`config.mk`:
```
export PLATFORM = ihp-sg13g2
export DESIGN_NAME = rv_mem_bridge
export DESIGN_NICKNAME = d
export VERILOG_FILES = /design/src/rtl/rv_mem_bridge.sv
export SDC_FILE = /design/constraint.sdc
export NUM_CORES = 1
export LEC_CHECK = 0
export ABC_AREA = 1
export BUFFER_PORTS_ARGS = -buffer_cell sg13g2_buf_1
export CAP_MARGIN = 5
export CORE_MARGIN = 17
export CORE_UTILIZATION = 50
export DETAILED_ROUTE_END_ITERATION = 10
export PLACE_DENSITY = 0.78
export SYNTH_ARGS = -nofsm -noshare
export SYNTH_HDL_FRONTEND = slang
export SYNTH_SLANG_ARGS = --single-unit
export TNS_END_PERCENT = 5
```
`constraint.sdc`:
```
create_clock -name clk -period 1.45 [get_ports clk]
set_clock_uncertainty 0.2 [all_clocks]
set_input_delay 0.2175 -clock clk [delete_from_list [all_inputs] [get_ports clk]]
set_output_delay 0.2175 -clock clk [all_outputs]
set_load 0.03 [all_outputs]
```
`src/rtl/rv_mem_bridge.sv`:
```
// rv_mem_bridge: single-outstanding bridge from the multicycle core to a
// req/ack memory with variable wait states, misalignment and timeout errors.
// Optional single-entry read buffer enabled by defining RV_MEMBRIDGE_RDBUF_EN.
module rv_mem_bridge #(
    parameter int unsigned     AW       = 32,
    parameter int unsigned     DW       = 32,
    parameter int unsigned     TIMEOUT  = 16,
    parameter logic [DW-1:0]   ERR_DATA = DW'(32'hDEAD_BEEF)
) (
    input  logic          clk,
    input  logic          rst,
    input  logic          core_req,
    input  logic          core_we,
    input  logic [AW-1:0] core_addr,
    input  logic [DW-1:0] core_wdata,
    output logic [DW-1:0] core_rdata,
    output logic          core_done,
    output logic          core_err,
    output logic          core_busy,
    output logic          mem_req,
    output logic          mem_we,
    output logic [AW-1:0] mem_addr,
    output logic [DW-1:0] mem_wdata,
    input  logic [DW-1:0] mem_rdata,
    input  logic          mem_ack
);

    localparam int unsigned CW = 8;

    typedef enum logic [1:0] {
        IDLE = 2'd0,
        REQ  = 2'd1,
        DONE = 2'd2
    } state_t;

    state_t        state, state_nx;
    logic [CW-1:0] cnt, cnt_nx;
    logic          err_nx;
    logic [DW-1:0] rdata_nx;
    logic          accept;

`ifdef RV_MEMBRIDGE_RDBUF_EN
    logic          buf_valid;
    logic [AW-1:0] buf_addr;
    logic [DW-1:0] buf_data;
    logic          buf_hit;

    assign buf_hit = buf_valid && !core_we && (buf_addr == core_addr);
`endif

    // State and timeout counter registers
    always_ff @(posedge clk) begin
        if (!rst) begin
            state <= IDLE;
            cnt   <= '0;
        end else begin
            state <= state_nx;
            cnt   <= cnt_nx;
        end
    end

    // Next-state, counter and completion values
    always_comb begin
        state_nx = state;
        cnt_nx   = cnt;
        err_nx   = 1'b0;
        rdata_nx = core_rdata;
        accept   = 1'b0;
        case (state)
            IDLE: begin
                if (core_req) begin
                    accept = 1'b1;
                    if (core_addr[1:0] != 2'b00) begin
                        state_nx = DONE;
                        err_nx   = 1'b1;
                        if (!core_we) rdata_nx = ERR_DATA;
                    end
`ifdef RV_MEMBRIDGE_RDBUF_EN
                    else if (buf_hit) begin
                        state_nx = DONE;
                        rdata_nx = buf_data;
                    end
`endif
                    else begin
                        state_nx = REQ;
                        cnt_nx   = '0;
                    end
                end
            end
            REQ: begin
                if (mem_ack) begin
                    state_nx = DONE;
                    if (!mem_we) rdata_nx = mem_rdata;
                end else begin
                    cnt_nx = cnt + CW'(1);
                    if (cnt == CW'(TIMEOUT - 1)) begin
                        state_nx = DONE;
                        err_nx   = 1'b1;
                        if (!mem_we) rdata_nx = ERR_DATA;
                    end
                end
            end
            DONE: state_nx = IDLE;
            default: state_nx = IDLE;
        endcase
    end

    // Registered outputs; memory-side fields double as the access latch
    always_ff @(posedge clk) begin
        if (!rst) begin
            core_rdata <= '0;
            core_done  <= 1'b0;
            core_err   <= 1'b0;
            core_busy  <= 1'b0;
            mem_req    <= 1'b0;
            mem_we     <= 1'b0;
            mem_addr   <= '0;
            mem_wdata  <= '0;
        end else begin
            core_rdata <= rdata_nx;
            core_done  <= (state_nx == DONE);
            core_err   <= err_nx;
            core_busy  <= (state_nx != IDLE);
            mem_req    <= (state_nx == REQ);
            if (accept) begin
                mem_we    <= core_we;
                mem_addr  <= {core_addr[AW-1:2], 2'b00};
                mem_wdata <= core_wdata;
            end
        end
    end

`ifdef RV_MEMBRIDGE_RDBUF_EN
    // Read buffer: filled by successful reads, dropped by any store
    always_ff @(posedge clk) begin
        if (!rst) begin
            buf_valid <= 1'b0;
            buf_addr  <= '0;
            buf_data  <= '0;
        end else if (accept && core_we) begin
            buf_valid <= 1'b0;
        end else if (state == REQ && mem_ack && !mem_we) begin
            buf_valid <= 1'b1;
            buf_addr  <= mem_addr;
            buf_data  <= mem_rdata;
        end
    end
`endif

endmodule

```
==> results of run 1 <==
power breakdown:
group / total, mW / switching (mW) / internal (mW)
logic: 1.01 / 0.612 / 0.399
clock network: 1.54 / 0.701 / 0.843
registers: 4.32 / 0.0696 / 4.25
final cells by class:
| type | count | area, um^2 | area share [%] |
|---|---|---|---|
| inverters | 109 | 599 | 4.37 |
| clock inverters | 5 | 27.2 | 0.199 |
| clock buffers | 17 | 392 | 2.86 |
| tie cells | 109 | 791 | 5.77 |
| flip-flops and latches | 107 | 5240 | 38.3 |
| repair buffers | 365 | 3660 | 26.7 |
| multi-input cells | 345 | 2990 | 21.8 |
worst max path at each step:
| stage | to | cells past startpoint |
|---|---|---|
| 6_report | mem_wdata[8] | 9 |
| 5_1_grt | core_rdata[21] | 11 |
| 4_1_cts | core_rdata[22] | 11 |
| 3_5_place_dp | core_rdata[13] | 11 |
| 3_3_place_gp | mem_wdata[11] | 8 |
| 2_1_floorplan | core_rdata[10] | 10 |
cells by family after synthesis:
family / Yosys count
and+or+nand+nor: 205
other: 2
AOI/OAI and AO/OA: 140
buffers and inverters: 150
DFF: 107
worst register-to-register path: stages, from the launching register on:
cell and delay (ns):
dfrbpq_1 0.17, inv_1 0.06, nand2_1 0.08, nor2_2 0.09
nand2_2 0.07, nand2_2 0.04, nand3_1 0.08, buf_4 0.11
nand2_2 0.10, buf_1 0.13, nand2_1 0.08, nor2b_1 0.08
synth_stat cells (all sizes together):
cell | instances | share of area, %
nor2 | 36 | 3.0
and3 | 2 | 0.28
buf | 41 | 4.2
a22oi | 1 | 0.12
nand2 | 91 | 7.7
dfrbpq | 107 | 57
tielo | 1 | 0.079
or2 | 2 | 0.20
nor2b | 33 | 3.2
a21oi | 70 | 6.9
tiehi | 1 | 0.079
inv | 109 | 6.5
nor3 | 4 | 0.47
a221oi | 1 | 0.16
o21ai | 68 | 6.7
nand3 | 35 | 3.4
nand2b | 2 | 0.20
routing by layer:
layer	part of all wire [%]	wire (um)	track usage (%)	vias to the layer above
Metal3	43	10300	16.9	145
Metal5	0	0	0	-
Metal4	4.9	1180	1.26	0
Metal2	52	12400	28.8	2280
Metal1	-	-	-	2762
metrics by stage:
step	util, %	hold slack [ns]
CTS	76.2	0.0223
global placement	64.8	0.0724
finish	76.5	0.0337
floorplan	-	0.0692
global route	76.5	0.0313
detailed placement	64.8	0.0757
layout by cell type (no fill, tap or decap):
master	netlist	layout
buf_1	26	239
inv_1	106	111
dfrbpq_1	107	107
tiehi	1	107
dlygate4sd3_1	0	99
nand2_1	77	77
a21oi_1	70	70
o21ai_1	68	68
nand3_1	35	35
nor2b_1	33	33
nor2_1	33	31
buf_2	9	19
buf_8	3	18
nand2_2	14	14
buf_4	3	7
nor2_2	3	5
inv_2	3	3
nor3_1	3	3
nand2b_1	2	2
or2_1	2	2
and3_1	2	2
tielo	1	2
nor3_2	1	1
a22oi_1	1	1
a221oi_1	1	1
registers in the layout, indices dropped and copies added (netlist names):
register    cells
mem_wdata      32
mem_we          1
core_rdata     32
state           1
core_err        1
core_busy       1
mem_addr       30
mem_req         1
cnt             8
timing repair:
action / 4_1_cts / 5_1_grt
setup endpoints to repair: 0 / 44
hold buffers: 99 / 0
resized for setup: 0 / 16
hold endpoints to repair: 97 / 0
==> summary.md, run 1 <==
| Metric | Value |
|---|---|
| Synth Warn # | 1 |
| Slew headroom | 92.4% |
| I/O pin count | roughly 200 |
| Starting Density | 51.5% |
| First-pass GRT wire length | 36.8 mm |
| VDD IR-drop max | 0.00638 V |
| Post-DRT Antenna Nets | 0 |
| Max Cap Viol | 0 |
| Critical Setup Path Class | in -> reg |
| Root Driver | buf_4 |
| Final Critical Period | 1.43 ns |
| Total power | 6.88 mW |
| Hold endpoint | state[1] |
| Clock buffer depth | 2 |
| Final worst slack | 0.0226 ns |
| Hold Path Class | in -> reg |
| Mux cell area share after synthesis | 0% |
| Final WL | roughly 24 mm |
| Die height | 170 um |
| Final net count | 1155 |
| Max Freq | around 0.70 GHz |
| Failing checks | fanout limit |
| Core Region | 0.0179 mm^2 |
| R2R Path Start | cnt[5] |
| Drt pass-1 iters | 4 |
| Max-fanout violation count | 1 |
| Initial antenna violation count | 0 |
| Power Density | 502 mW/mm^2 |
| Outcome | finished with violations |
| Post-Syn Instances | 604 |
| Placed Instances | 936 |
| Simple-Gate Fraction of Synth Area | 18.5% |
| Largest net degree at the start of global routing | 17 |
| Post-synthesis compound-gate area fraction | 13.8% |
| Reg2reg path depth | 11 |
| CP bufs+invs | 6 |
| Endpoints failing hold | 0 |
| Setup TNS | 0 ns |
| Die footprint | 0.0288 mm^2 |
| Arr. time, crit path | 1.42 ns |
| Worst setup EP type | flop |
| N_taps | 0 |
| Final instance area | about 0.014 mm^2 |
| Worst-Margin Slew | 0.190 ns |
| Count of final setup violators | 0 |
| Area Growth Syn to Fin | 48.5% |
| Global route overflow | 0 |
| GRT Total Usage | 11.4% |
| Register bit total from synthesis | 107 |
| Hold path depth | 5 |
| P_leak | 374 nW |
| # DRC | 0 |
| Worst Hold Launch | mem_ack |
| Fin crit share | 98.4% |
| Post-CTS setup repair buffer count | 0 |
| Clk slew on worst S/H paths | 0.04 ns |
| Cell row count | 35 |
| Area after DPL | 0.0116 mm^2 |
| WL/cell | 22.6 um |
| Fillers | 717 |
| Largest family of logic cells by synthesized area | simple AND/OR/NAND/NOR gates |
| Die Span X | 170 um |
| Share of cells above drive strength 1 | between 6 and 7% |
| CP top delay family | buffers and inverters |
| Dpl hpwl | ~16 mm |
| Setup crit start | core_req |
| Synth Cell Area | 0.00922 mm^2 |
| XOR/XNOR share of the synthesized area | 0% |
| Iteration-0 DRC count of the detailed router | 355 |
| Vias in the first global route | around 5300 |
| Count of cell types in the netlist | 24 |
| CP peak stage delay | 0.36 ns |
| RR Endpoint | core_rdata[21] |
| CTS Buf Count | 17 |
| Setup slack at placement | 0.0276 ns |
| Via count | 5187 |
| Slowest cell on crit path | dlygate4sd3_1 |
| PortBufs | 199 |
| H-tree Lvls | 4 |
| Clock Latency Late Sink | ~0.33 ns |
| Placer Congestion | between 0.5 and 0.6 |
| # clock sinks | roughly 110 |
| CTS tree | built |
| Vias per cell | 4.91 |
| Seq/Total Area, Yosys | 56.8% |
| Crit-path cells | dlygate4sd3_1 -> buf_1 -> nand2_1 -> buf_2 -> buf_4 -> buf_2 -> buf_4 -> o21ai_1 -> a21oi_1 |
| Syn avg cell area | 15.3 um^2 |
| CP max FO | 8 |
| # diodes | 0 |
| Worst endpoint required time | 1.44 ns |
| Critical path launch point type | primary input |
| R2R Setup Slk | about 0.040 ns |
| RSZ-0062 raised after global routing | yes |
| Final Max Tran Viols | 0 |
| Finished Layout Cells | ~1100 |
No activity file was read; power rests on OpenSTA's default activity.
==> run 2: changes to the inputs <==
--- a/config.mk
+++ b/config.mk
@@ -9,5 +9,4 @@
 export BUFFER_PORTS_ARGS = -buffer_cell sg13g2_buf_1
 export CAP_MARGIN = 5
-export CORE_MARGIN = 17
 export CORE_UTILIZATION = 50
 export DETAILED_ROUTE_END_ITERATION = 10
--- a/constraint.sdc
+++ b/constraint.sdc
@@ -3,3 +3,3 @@
 set_input_delay 0.2175 -clock clk [delete_from_list [all_inputs] [get_ports clk]]
 set_output_delay 0.2175 -clock clk [all_outputs]
-set_load 0.03 [all_outputs]
+set_load 0.005 [all_outputs]
==> summary.md, run 2 (synthesis results as in run 1) <==
| Metric | Value |
|---|---|
| Outcome | finished with violations |
| Failing checks | fanout limit |
| Slew headroom | between 90 and 100% |
| Fin crit share | a little over nine tenths |
| Slowest cell on crit path | dfrbpq_2 |
| Final instance area | approximately 0.014 mm^2 |
| Die Span X | 171 um |
| # DRC | 0 |
| R2R Setup Slk | 0.07 ns |
| Final Critical Period | ~1.4 ns |
| Post-DRT Antenna Nets | 0 |
| # clock sinks | 107 |
| RSZ-0062 raised after global routing | yes |
| CP top delay family | buffers and inverters |
| Most frequent cells in the layout | buf_1 (239), inv_1 (111), tiehi (107) |
| # diodes | 0 |
| Placer Congestion | 0.534 |
| Endpoints failing hold | 0 |
| First-pass GRT wire length | 38.0 mm |
| Worst endpoint required time | approximately 1.5 ns |
| Critical Setup Path Class | reg -> reg |
| N_taps | 0 |
| H-tree Lvls | 4 |
| CP peak stage delay | 0.20 ns |
| GRT Total Usage | a little under an eighth |
| Iteration-0 DRC count of the detailed router | 333 |
| Initial antenna violation count | 0 |
| Largest net degree at the start of global routing | 17 |
| Area after DPL | about 0.012 mm^2 |
| Crit-path cells | nor2_2 -> nand2_1 -> buf_1 -> buf_8 -> buf_4 -> buf_1 -> buf_2 -> o21ai_1 -> a21oi_1 |
| Arr. time, crit path | 1.39 ns |
| Dpl hpwl | 16.1 mm |
| Clk slew on worst S/H paths | about 0.04 ns |
| P_leak | 370 nW |
| CP max FO | 8 |
| Max Freq | 0.726 GHz |
| Clock Latency Late Sink | between 0.3 and 0.4 ns |
| CP most frequent cell | buf_1 |
| Vias in the first global route | 5512 |
| I/O pin count | 202 |
| Reg2reg path depth | 9 |
| Die footprint | 0.0292 mm^2 |
| Die height | 171 um |
| Final WL | around 25 mm |
| Worst setup EP type | flop |
| Final net count | 1162 |
| Biggest regs | core_rdata: 32 flops, mem_wdata: 32 flops, mem_addr: 30 flops |
| WL/cell | 23.5 um |
| VDD IR-drop max | 0.00494 V |
| Via count | 5488 |
| Worst-Margin Slew | 0.199 ns |
| Max Cap Viol | 0 |
| Vias per cell | 5.16 |
| Max-fanout violation count | 1 |
| Stages on worst setup path | 9 |
| Hold Path Class | in -> reg |
| Core Region | 0.0179 mm^2 |
| CP bufs+invs | 5 |
| Final Max Tran Viols | 0 |
| Starting Density | 51.5% |
| Critical path launch point type | flop |
| Power Density | around 490 mW/mm^2 |
| Commonest non-fill, non-tap cell in the layout | buf_1 |
| Finished Layout Cells | 1064 |
| CTS tree | built |
| Root Driver | buf_4 |
| Drt pass-1 iters | 4 |
| Cell row count | 35 |
| CTS Buf Count | 17 |
| PortBufs | between 150 and 200 |
| Placed Instances | 944 |
| Global route overflow | 0 |
| Area Growth Syn to Fin | 49.9% |
| Clock buffer depth | 2 |
| Share of cells above drive strength 1 | under 10% |
| Hold path depth | 4 |
| Count of final setup violators | 0 |
run 2: cell count changes in the layout (fill, tap and decap cells not counted), moves of 2 or more:
| cell | change |
|---|---|
| buf_4 | +4 |
| dfrbpq_2 | +3 |
| buf_8 | +2 |
| dfrbpq_1 | -3 |
| buf_2 | +2 |
run 2: cell type report:
| type | count | area, um^2 |
|---|---|---|
| multi-input combinational | 345 | 3000 |
| clock buffer | 17 | 392 |
| clock inverter | 5 | 27.2 |
| inverter | 109 | 599 |
| timing repair buffer | 372 | 3760 |
| tie | 109 | 791 |
| sequential | 107 | 5250 |
| fill | 707 | 4090 |
run 2: per-layer routing:
layer	track usage (%)	vias up	wire (um)
Metal2	30.1	2486	13000
Metal1	-	2778	-
Metal3	17.1	220	10600
Metal5	0	-	24
Metal4	0.672	4	1360
run 2: tightest hold or removal path, delay by kind of cell:
| kind | cells | cell delay (ns) |
|---|---|---|
| AND/OR/NAND/NOR | 2 | 0.09 |
| buffers and inverters | 2 | 0.21 |
run 2: what timing repair did:
| item | in CTS | in global routing |
|---|---|---|
| endpoints found under the hold margin | 99 | 0 |
| gates resized for setup | 3 | 35 |
| pin swaps | 0 | 4 |
| hold buffers | 98 | 0 |
| endpoints found under the setup margin | 41 | 85 |
| setup buffers | 0 | 0 |
run 2: stage by stage:
stage	setup slack (ns)	hold WS [ns]	TNS [ns]	util, %	power [mW]
6_report	0.0723	0.0160	0	77.2	6.72
5_1_grt	-0.0164	0.0199	-0.0715	77.2	6.97
2_1_floorplan	0.194	0.0692	0	-	4.68
4_1_cts	-0.00548	0.00467	-0.0169	76.5	6.68
3_5_place_dp	-0.110	0.0774	-2.43	65.2	4.98
3_3_place_gp	0.0633	0.0737	0	65.2	4.96
run 2: worst paths after layout:
path                                  start             end
worst max-delay path                mem_req    mem_addr[31]
worst min-delay path                    rst  core_rdata[18]
worst max register to register      mem_req    mem_addr[31]
worst min register to register  mem_addr[8]     mem_addr[8]
run 2: report_power, final:
part / internal (mW) / switching, mW
Sequential: 4.25 / 0.0738
Clock: 0.843 / 0.700
Combinational: 0.415 / 0.435
==> run 3: changes to the inputs <==
HOLD_SLACK_MARGIN = 0.1   (was not set)
SLEW_MARGIN = 20   (was not set)
==> summary.md, run 3 (synthesis results as in run 1) <==
| Metric | Value |
|---|---|
| Outcome | finished with violations |
| Failing checks | fanout limit, setup timing |
| Dpl hpwl | 16.1 mm |
| Max Freq | 0.688 GHz |
| Critical Setup Path Class | reg -> reg |
| # diodes | 0 |
| Final WL | 29.6 mm |
| Arr. time, crit path | around 1.5 ns |
| PortBufs | just under 200 |
| H-tree Lvls | 4 |
| Fin crit share | 100% |
| Largest net degree at the start of global routing | 17 |
| Worst-Margin Slew | 0.199 ns |
| Crit-path cells | nor2_2 -> nand2_1 -> buf_1 -> buf_8 -> buf_4 -> buf_4 -> buf_1 -> o21ai_1 -> a21oi_1 |
| Comb pwr share | 14.5% |
| Max-fanout violation count | 1 |
| Int Pwr | 5.60 mW |
| Critical path launch point type | flop |
| Die footprint | ~0.029 mm^2 |
| RR Endpoint | mem_addr[29] |
| Clk slew on worst S/H paths | 0.04 ns |
| Most frequent cells in the layout | buf_1 (237), dlygate4sd3_1 (136), inv_1 (111) |
| Iteration-0 DRC count of the detailed router | 374 |
| Root Driver | buf_4 |
| Commonest non-fill, non-tap cell in the layout | buf_1 |
| Post-DRT Antenna Nets | 0 |
| Hold Path Class | reg -> reg |
| Clk pwr share | 22.9% |
| Final Max Tran Viols | 0 |
| Die height | 171 um |
| Final instance area | approximately 0.014 mm^2 |
| CTS Buf Count | 17 |
| Cell row count | 35 |
| Reg2reg path depth | 9 |
| Worst setup EP type | flop |
| Clock buffer depth | 2 |
| Worst Hold Launch | mem_wdata[23] |
| Total power | 6.93 mW |
| Final worst slack | -0.00365 ns |
| # DRC | 0 |
| Power Density | ~480 mW/mm^2 |
| Hold endpoint | mem_wdata[23] |
| Starting Density | 51.5% |
| Initial antenna violation count | 0 |
| Core Region | around 0.018 mm^2 |
| Vias in the first global route | about 5900 |
| Reg area | 0.00525 mm^2 |
| Slowest cell on crit path | dfrbpq_2 |
| Psw | 1.32 mW |
| R2R Path Start | mem_req |
| GRT Total Usage | between 10 and 15% |
| Worst endpoint required time | 1.45 ns |
| VDD IR-drop max | between 0.015 and 0.02 V |
| Finished Layout Cells | roughly 1100 |
| WL/cell | 26.8 um |
| Multi-input logic area | between 0.003 and 0.004 mm^2 |
| RSZ-0062 raised after global routing | yes |
| Hold path depth | 2 |
| Endpoints failing hold | 0 |
| I/O pin count | 202 |
| Area Growth Syn to Fin | 57.0% |
| CP max FO | 8 |
| Share of cells above drive strength 1 | 7.80% |
| Placer Congestion | 0.534 |
| Vias per cell | ~5.5 |
| CTS tree | built |
| Via count | ~6000 |
| Clock Latency Late Sink | 0.33 ns |
| Fin Hold WS | roughly 0.098 ns |
| Global route overflow | 0 |
| # clock sinks | between 100 and 150 |
| First-pass GRT wire length | 42.1 mm |
| Die Span X | 171 um |
| Biggest regs | core_rdata: 32 flops, mem_wdata: 32 flops, mem_addr: 30 flops |
| Placed Instances | 944 |
| Slew headroom | between 90 and 100% |
| Max Cap Viol | 0 |
| Final Critical Period | roughly 1.5 ns |
| R2R Setup Slk | -0.004 ns |
| CP peak stage delay | 0.21 ns |
| P_leak | roughly 350 nW |
| N_taps | 0 |
| Drt pass-1 iters | 5 |
| Area after DPL | 0.0117 mm^2 |
| Sequential power share | between 60% and 70% |
| Count of final setup violators | 1 |
| Sw Share | a little under a fifth |
| Fillers | ~640 |
| Setup TNS | -0.00365 ns |
| Final net count | 1200 |
run 3: worst max-delay path: cells and delay by family (launching register included):
family | cells | cell delay (ns)
and+or+nand+nor | 2 | 0.09
AOI/OAI and AO/OA | 2 | 0.23
buffers and inverters | 5 | 0.58
DFF | 1 | 0.21
run 3: metal layers:
layer   GRT usage, %  wire [um]  vias to the layer above
Metal5             0        114                        -
Metal4         0.969       2400                       16
Metal3          18.5      12300                      335
Metal2          33.7      14700                     2820
Metal1             -          -                     2850
run 3: area by class of cell:
class                      instances  area share (%)
tie                              109            5.46
timing repair buffer             410            30.4
clock buffer                      17            2.71
inverter                         109            4.13
sequential                       107            36.2
clock inverter                     5           0.188
multi-input combinational        345            20.9
run 3: power groups by stage:
stage          Sequential (mW)  Clock [mW]  Combinational (mW)
2_1_floorplan             4.36           0               0.318
3_3_place_gp              4.36           0               0.608
3_5_place_dp              4.36           0               0.621
4_1_cts                   4.31        1.58               0.884
5_1_grt                   4.34        1.72                1.09
6_report                  4.33        1.59                1.00
run 3: what timing repair did:
| action | 4_1_cts | 5_1_grt |
|---|---|---|
| hold buffers | 135 | 1 |
| setup buffers | 0 | 0 |
| pin swaps | 0 | 3 |
| resized for setup | 3 | 44 |
| endpoints found under the hold margin | 100 | 1 |
| setup endpoints to repair | 41 | 89 |
| gates cloned | 0 | 0 |
run 3: through the flow:
stage / setup slack, ns / utilization [%]
after floorplan: 0.194 / -
after global placement: 0.0633 / 65.2
after detailed placement: -0.110 / 65.2
after CTS: -0.00548 / 79.9
after global routing: -0.0683 / 80.9
final: -0.00365 / 80.9
run 3: worst max-delay path by stage:
stage	startpoint	endpoint	slack (ns)	cells past startpoint
6_report	mem_req	mem_addr[29]	-0.004	9
5_1_grt	mem_req	mem_addr[28]	-0.07	9
4_1_cts	mem_req	mem_wdata[2]	-0.005	9
3_5_place_dp	core_req	mem_addr[25]	-0.11	9
3_3_place_gp	core_addr[0]	core_rdata[1]	0.06	9
2_1_floorplan	cnt[0]	core_rdata[10]	0.19	10
